**src/rtl/uart_arb_pkg.sv**
```systemverilog
// Shared types and constants for the UART transmit arbiter.
package uart_arb_pkg;

    localparam int UART_BYTE_W = 8;
    localparam int N_REQ_MAX   = 16;

    typedef enum logic [1:0] {
        IDLE       = 2'd0,
        SEND       = 2'd1,
        WAIT_START = 2'd2,
        WAIT_DONE  = 2'd3
    } arb_state_e;

endpackage

```
**src/rtl/uart_rr_picker.sv**
```systemverilog
// Combinational round-robin picker: first set request at or after rr_ptr, searching circularly.
module uart_rr_picker
    import uart_arb_pkg::*;
#(
    parameter int N_REQ   = 4,
    parameter int GRANT_W = $clog2(N_REQ)
) (
    input  logic [N_REQ-1:0]   req,
    input  logic [GRANT_W-1:0] rr_ptr,
    output logic               pick_valid,
    output logic [GRANT_W-1:0] pick_id
);

    logic [N_REQ-1:0]   rot_s;
    logic [GRANT_W-1:0] idx_s;
    logic               hit_s;
    logic [GRANT_W-1:0] off_s;

    // Rotate the request vector so that the rr_ptr position lands on bit 0.
    always_comb begin
        rot_s = {N_REQ{1'b0}};
        idx_s = {GRANT_W{1'b0}};
        for (int k = 0; k < N_REQ; k++) begin
            idx_s    = GRANT_W'((int'(rr_ptr) + k) % N_REQ);
            rot_s[k] = req[idx_s];
        end
    end

    // Priority-encode the rotated vector, lowest offset wins.
    always_comb begin
        hit_s = 1'b0;
        off_s = {GRANT_W{1'b0}};
        for (int k = 0; k < N_REQ; k++) begin
            if (!hit_s && rot_s[k]) begin
                hit_s = 1'b1;
                off_s = GRANT_W'(k);
            end else begin
                off_s = off_s;
            end
        end
    end

    assign pick_valid = hit_s;
    assign pick_id    = GRANT_W'((int'(rr_ptr) + int'(off_s)) % N_REQ);

endmodule

```
**src/rtl/uart_tx_arbiter.sv**
```systemverilog
// Round-robin arbiter sharing one uart_top transmitter among N_REQ byte requesters.
// Optional burst lock is compiled in with the macro UART_ARB_LOCK_EN.
module uart_tx_arbiter
    import uart_arb_pkg::*;
#(
    parameter  int N_REQ   = 4,
    localparam int GRANT_W = $clog2(N_REQ)
) (
    input  logic                         clk,
    input  logic                         reset,
    input  logic [N_REQ-1:0]             req,
    input  logic [N_REQ*UART_BYTE_W-1:0] req_data,
    input  logic [N_REQ-1:0]             req_lock,
    output logic [N_REQ-1:0]             req_ack,
    output logic                         grant_valid,
    output logic [GRANT_W-1:0]           grant_id,
    output logic [UART_BYTE_W-1:0]       tx_data,
    output logic                         tx_send,
    input  logic                         tx_busy
);

    arb_state_e             state_r;
    arb_state_e             state_s;
    logic [GRANT_W-1:0]     rr_ptr_r;
    logic [GRANT_W-1:0]     rr_ptr_s;
    logic [GRANT_W-1:0]     grant_id_r;
    logic [GRANT_W-1:0]     grant_id_s;
    logic                   grant_valid_r;
    logic                   grant_valid_s;
    logic [UART_BYTE_W-1:0] tx_data_r;
    logic [UART_BYTE_W-1:0] tx_data_s;
    logic                   tx_send_r;
    logic                   tx_send_s;
    logic [N_REQ-1:0]       req_ack_r;
    logic [N_REQ-1:0]       req_ack_s;

    logic                   pick_valid_s;
    logic [GRANT_W-1:0]     pick_id_s;
    logic                   relock_s;
    logic                   lock_keep_s;
    logic [GRANT_W-1:0]     sel_id_s;
    logic [GRANT_W-1:0]     rr_next_s;
    logic [N_REQ-1:0]       owner_hot_s;
    logic [UART_BYTE_W-1:0] req_byte_s [N_REQ];

    for (genvar g = 0; g < N_REQ; g++) begin : g_bytes
        assign req_byte_s[g] = req_data[g*UART_BYTE_W +: UART_BYTE_W];
    end

    uart_rr_picker #(
        .N_REQ   (N_REQ),
        .GRANT_W (GRANT_W)
    ) u_picker (
        .req        (req),
        .rr_ptr     (rr_ptr_r),
        .pick_valid (pick_valid_s),
        .pick_id    (pick_id_s)
    );

`ifdef UART_ARB_LOCK_EN
    // A grant still valid in IDLE means the owner held the transmitter through a locked byte.
    assign relock_s    = grant_valid_r & req[grant_id_r];
    assign lock_keep_s = req_lock[grant_id_r] & req[grant_id_r];
`else
    logic unused_lock_s;
    assign unused_lock_s = ^req_lock;
    assign relock_s      = 1'b0;
    assign lock_keep_s   = 1'b0;
`endif

    assign sel_id_s    = relock_s ? grant_id_r : pick_id_s;
    assign rr_next_s   = (grant_id_r == GRANT_W'(N_REQ - 1)) ? {GRANT_W{1'b0}}
                                                               : grant_id_r + GRANT_W'(1);
    assign owner_hot_s = {{(N_REQ-1){1'b0}}, 1'b1} << grant_id_r;

    // Next-state and next-output logic for the grant / send / busy-tracking sequence.
    always_comb begin
        state_s       = state_r;
        rr_ptr_s      = rr_ptr_r;
        grant_id_s    = grant_id_r;
        grant_valid_s = grant_valid_r;
        tx_data_s     = tx_data_r;
        tx_send_s     = 1'b0;
        req_ack_s     = {N_REQ{1'b0}};
        case (state_r)
            IDLE: begin
                if (relock_s || pick_valid_s) begin
                    grant_id_s    = sel_id_s;
                    tx_data_s     = req_byte_s[sel_id_s];
                    grant_valid_s = 1'b1;
                    state_s       = SEND;
                end else begin
                    grant_valid_s = 1'b0;
                    state_s       = IDLE;
                end
            end
            SEND: begin
                tx_send_s = 1'b1;
                state_s   = WAIT_START;
            end
            WAIT_START: begin
                if (tx_busy) begin
                    state_s = WAIT_DONE;
                end else begin
                    state_s = WAIT_START;
                end
            end
            WAIT_DONE: begin
                if (!tx_busy) begin
                    req_ack_s = owner_hot_s;
                    state_s   = IDLE;
                    if (lock_keep_s) begin
                        grant_valid_s = 1'b1;
                    end else begin
                        rr_ptr_s      = rr_next_s;
                        grant_valid_s = 1'b0;
                    end
                end else begin
                    state_s = WAIT_DONE;
                end
            end
            default: begin
                state_s       = IDLE;
                grant_valid_s = 1'b0;
            end
        endcase
    end

    // State and output registers; reset returns to IDLE with every output cleared.
    always_ff @(posedge clk) begin
        if (reset) begin
            state_r       <= IDLE;
            rr_ptr_r      <= {GRANT_W{1'b0}};
            grant_id_r    <= {GRANT_W{1'b0}};
            grant_valid_r <= 1'b0;
            tx_data_r     <= {UART_BYTE_W{1'b0}};
            tx_send_r     <= 1'b0;
            req_ack_r     <= {N_REQ{1'b0}};
        end else begin
            state_r       <= state_s;
            rr_ptr_r      <= rr_ptr_s;
            grant_id_r    <= grant_id_s;
            grant_valid_r <= grant_valid_s;
            tx_data_r     <= tx_data_s;
            tx_send_r     <= tx_send_s;
            req_ack_r     <= req_ack_s;
        end
    end

    assign req_ack     = req_ack_r;
    assign grant_valid = grant_valid_r;
    assign grant_id    = grant_id_r;
    assign tx_data     = tx_data_r;
    assign tx_send     = tx_send_r;

endmodule

```
**config.mk**
```make
export PLATFORM = ihp-sg13g2
export DESIGN_NAME = uart_tx_arbiter
export DESIGN_NICKNAME = d
export VERILOG_FILES = /design/src/rtl/uart_arb_pkg.sv /design/src/rtl/uart_rr_picker.sv /design/src/rtl/uart_tx_arbiter.sv
export SDC_FILE = /design/constraint.sdc
export NUM_CORES = 1
export LEC_CHECK = 0
export BUFFER_PORTS_ARGS = -buffer_cell sg13g2_buf_2
export CORE_MARGIN = 20
export CORE_UTILIZATION = 54
export CTS_CLUSTER_SIZE = 5
export DETAILED_ROUTE_END_ITERATION = 10
export MAX_ROUTING_LAYER = Metal4
export PLACE_DENSITY = 0.87
export SLEW_MARGIN = 0
export SYNTH_ARGS = -nofsm -noshare
export SYNTH_HDL_FRONTEND = slang
export SYNTH_SLANG_ARGS = --single-unit
```
**constraint.sdc**
```tcl
create_clock -name clk -period 2.8 [get_ports clk]
set_input_delay 0.14 -clock clk [delete_from_list [all_inputs] [get_ports clk]]
set_output_delay 0.14 -clock clk [all_outputs]
set_load 0.01 [all_outputs]
```
Word level (Yosys, flattened, before mapping)

Index checks and enable logic that the tools add are counted.

Register bits: 20
Output and inout bits: 16
Logic and storage cells: 65

Add/sub/neg operators: 5
$lt $le $gt $ge: 5
Equal/unequal tests: 5
Shift operators: 1
Muxes and demuxes: 27
Bitwise gates (word level): 3
Reductions and logical operators: 12

Operator list:

| operator              | number |
|---|---|
| $bmux W8 S2           | 1 |
| $mux W8               | 2 |
| $mux W1               | 14 |
| $lt A2 B3 Y1 const B  | 4 |
| $bmux W1 S2           | 4 |
| $mux W2               | 4 |
| $pmux W2 S4           | 1 |
| $eq A2 B2 Y1 const B  | 3 |
| $reduce_and A2 Y1     | 3 |
| $add A2 B1 Y2 const B | 2 |
| $add A2 B2 Y2 const B | 2 |
| $shl A1 B2 Y4 const A | 1 |
| $ge A3 B3 Y1 const B  | 1 |
| $logic_and A1 B1 Y1   | 3 |
| $logic_not A1 Y1      | 3 |
| $not A2 Y3            | 1 |
| $reduce_or A3 Y1      | 1 |
| $add A2 B2 Y2         | 1 |
| $eq A2 B1 Y1 const B  | 1 |
| $logic_not A2 Y1      | 1 |
| $ne A2 B2 Y1 const B  | 1 |
| $not A1 Y1            | 2 |
| $pmux W1 S2           | 1 |
| $reduce_bool A2 Y1    | 1 |

Longest topological paths before layout

Word-level depth: 17
Depth in mapped cells: 7
Depth with buffers taken out: 5

Hierarchy

From an unflattened synthesis, not the netlist that was laid out.

Cells, all modules: 111
Area total of the unflattened synthesis: 2101.0 um^2

By module, submodules not included:

| module          | instances | cells an instance | area each (um^2) | seq. area each (um^2) |
|---|---|---|---|---|
| uart_tx_arbiter | 1         | 94                | 1932.3           | 979.8 |
| uart_rr_picker  | 1         | 17                | 168.7            | 0.0 |

Worst setup path before layout

OpenSTA, ideal clock, no wires.

Path kind: flip-flop to flip-flop
Start point: register rr_ptr_r[1]
End point: register tx_data_r[0] (netlist: tx_data[0])
Setup time: 0.124 ns
Data arrival time: 0.917 ns
Required time: 2.676 ns
Slack: 1.759 ns
Cell stages (with the launch flop): 7
Clock period less this slack: 1.041 ns
Cells stage by stage: dfrbpq_1 > or3_1 > and4_1 > buf_4 > nor2_2 > nor3_1 > or4_1

Longest elaborated chain between the ends: 17
Elaborated cells between the ends (all ways): 30
Classes of those cells: 4 x add/sub; 18 x mux; 1 x bitwise; 7 x reduce/logical

RTL lines:

| what                                                   | RTL line               | RTL |
|---|---|---|
| start, declared                                        | uart_tx_arbiter.sv:24  | `logic [GRANT_W-1:0] rr_ptr_r;` |
| start signal, assigned                                 | uart_tx_arbiter.sv:133 | `rr_ptr_r <= {GRANT_W{1'b0}};` |
| start signal, assigned                                 | uart_tx_arbiter.sv:141 | `rr_ptr_r <= rr_ptr_s;` |
| branches (longest 17 deep; another with $add A2 B1 Y2) | n/a                    |  |
| end signal, assigned                                   | uart_tx_arbiter.sv:136 | `tx_data_r <= {UART_BYTE_W{1'b0}};` |
| end signal, assigned                                   | uart_tx_arbiter.sv:144 | `tx_data_r <= tx_data_s;` |
| end, declared                                          | uart_tx_arbiter.sv:30  | `logic [UART_BYTE_W-1:0] tx_data_r;` |

Several ways; the timed one is not identified. The select of a mux whose other input is x is not followed.
A chain may end at the register's enable or synchronous reset.

Worst setup path in the final report

Start point: register rr_ptr_r[0]
End point: register tx_data_r[7] (netlist: tx_data[7])

The elaborated chain is that of the path after synthesis.

==> impl_results.md <==
- Hold crit path type: in2reg
- Total gr overflow: 0
- Clock group share of total power: 0.147
- Die area: 11300 sq um
- Syn-to-layout area delta: 26.4%
- Die height: 106 um
- Worst skew pair latency: 200 ps
- Sequential share of power: 0.673
- Peak VDD IR: roughly 0.0019 V
- First-pass iteration count of the detailed router: 4
- # port buffers: 54
- Crit path largest cell delay: roughly 400 ps
- Syn Area/Cell: 14.6 sq um
- Cell Area, Synth: approximately 2400 sq um
- Synth Warn #: 1
- Routed len/inst: 24.1 um
- Post-CTS sizing: 0
- Placed Cells incl. Taps: 236
- Metal2 wire length: slightly above 3000 um
- Via count: 1389
- RSZ-0062 raised after global routing: no
- Area leader, netlist: dfrbpq_1
- DR WL Metal3: 2420 um
- Status: complete, no violations
- Internal power: 506 uW
- Tap cells: 0
- Gr usage total: 0.102
- WP data arrival: ~1500 ps
- Total CTS buffers: 5
- Die Span X: 106 um
- Flip-flop and latch count after synthesis: 20
- DRC viols: 0
- Final non-filler cell area: 3010 sq um
- Clock tree buffer depth: 2
- CTS sink cnt: 20
- Minimum clock period: 1400 ps
- Reg2Reg Depth: 5
- Initial drt markers: roughly 130
- Starting Density: 0.599
- Final hold viol count: 0
- Ant. Diodes: 0
- Post-synth top flop: dfrbpq_1
- Most frequent cells in the layout: buf_2, inv_1, dfrbpq_1, tiehi, nor3_1
- Crit Path Class: reg2reg
- TritonCTS clock tree: built
- Setup Fix Bufs, Post-CTS: 0
- Finished Layout Cells: 241
- Top area cells in the synthesized netlist: dfrbpq_1, nor3_1, inv_1
- RePlAce Congestion: 0.710
- Max-slew headroom: 0.820
- Placed cell area: 2960 sq um
- Commonest non-fill, non-tap cell in the layout: buf_2
- First-pass GRT wire length: 8870 um
- Sw Pwr: 129 uW
- Boundary Pins: 59
- Final Cycle Share: 0.499
- Core area: 3980 sq um
- Pins Over Slew Limit: 0
- Power per cell area: 211 nW/um^2
- DP HPWL: approximately 4700 um
- Worst-path maximum fanout: 8
- Crit-path slowest cell: nand4_1
- Power, Total: approximately 630 uW
- Syn Inst Count: ~160
- Vias per inst: 5.76
- Largest net degree at the start of global routing: 9
- Number of global-route vias before repair: ~1400
- Worst Max-Slew Pin Slew: ~450 ps
- Worst Setup End Kind: register
- Metal4 WL: 274 um
- Layout Skew: 11.4 ps
- Post-CTS Hold Fix Bufs: 0
- Max-fanout violation count: 0
- Layout cell share with drive strength beyond 1: 0.266
- Max_cap viols: 0
- Clk root buf: buf_2
- Final nets: between 200 and 300
- CP Launch Type: register
- Cell Chain, Critical Path: nand2b_1, a21o_1, nand4_1, nor3_1, or4_1
- Share of the synthesized area in the top cell type: 0.412
- Leakage power: 73.2 nW
- Hold path depth: 2
- FP Rows: 16
- Max H-tree Level: 2
- WP data required: 2870 ps
- Post-Route WL: just under 6000 um
- Final Setup Violations: 0
- Reg clk slew, reported paths: 70 ps
- Initial antenna violation count: 0
- Fmax: 716 MHz
- Switching Fraction: 0.203
- Antenna Nets Post-Route: 0
- Sequential share of the synthesized area: 0.412
- Comb power frac: 0.179
- Synth cell types: 32
- Setup_tns: 0 ps
## sequential cells by signal, summed over array words and instances, names as in the netlist
| name | flops |
|---|---|
| req_ack | 4 |
| grant_id | 2 |
| grant_valid | 1 |
| tx_send | 1 |
| tx_data | 8 |
| state_r | 2 |
| rr_ptr_r | 2 |
## routing by layer
layer | GRT usage | up-vias | share of wire
Metal1 | - | 735 | -
Metal5 | - | - | 0
Metal2 | 0.195 | 605 | 0.54
Metal4 | 0 | 0 | 0.047
Metal3 | 0.109 | 49 | 0.42
## path summary, 6_finish.rpt
path	start	endpoint	slack (ps)
min	reset	rr_ptr_r[1]$_SDFFE_PP0P_	110
max	rr_ptr_r[0]$_SDFFE_PP0P_	tx_data[7]$_SDFFE_PP0P_	1400
min reg2reg	grant_valid$_SDFFE_PP0P_	grant_valid$_SDFFE_PP0P_	320
max reg2reg	rr_ptr_r[0]$_SDFFE_PP0P_	tx_data[7]$_SDFFE_PP0P_	1400
## cell type report
type,instances,area (sq um)
clock buffer,5,45.4
tie,20,145
multi-input combinational,111,1160
inverter,22,120
sequential,20,980
fill,203,967
timing repair buffer,63,555
## cell families after synthesis
logic type             Yosys count  share of synthesized area
AND/OR/NAND/NOR                 78                      0.329
AO/OA/AOI/OAI                   31                      0.146
buffers and inverters           31                     0.0960
flip-flops                      20                      0.412
XOR/XNOR                         1                    0.00610
multiplexers                     1                    0.00762
other                            1                    0.00305
## synth_stat cells (all sizes together) (3+ instances only)
master / n
a21o: 4
a21oi: 5
a221oi: 8
and2: 7
buf: 9
dfrbpq: 20
inv: 22
nand2b: 5
nand3: 12
nand4: 3
nor2: 11
nor2b: 3
nor3: 17
nor4: 6
o21ai: 13
or4: 8
## power by group through the flow
stage / Combinational, mW / Sequential [mW] / Clock (mW)
6_report: 0.114 / 0.428 / 0.0936
2_1_floorplan: 0.0637 / 0.436 / 0
5_1_grt: 0.125 / 0.429 / 0.108
4_1_cts: 0.114 / 0.427 / 0.0977
3_5_place_dp: 0.113 / 0.434 / 0
3_3_place_gp: 0.109 / 0.432 / 0
## metrics by stage
step	utilization	hold WS [ps]	setup WS, ps
after floorplan	-	207	1760
after global placement	0.745	296	1350
after detailed placement	0.745	303	1280
after CTS	0.757	93.5	1420
after global routing	0.757	103	1290
final	0.757	107	1400
## critical path, delay by kind of cell (launching register included)
family / cells / cell delay (ps)
AOI/OAI and AO/OA: 1 / 150
DFF: 1 / 240
and+or+nand+nor: 4 / 890
(Power assumes the default switching activity.)
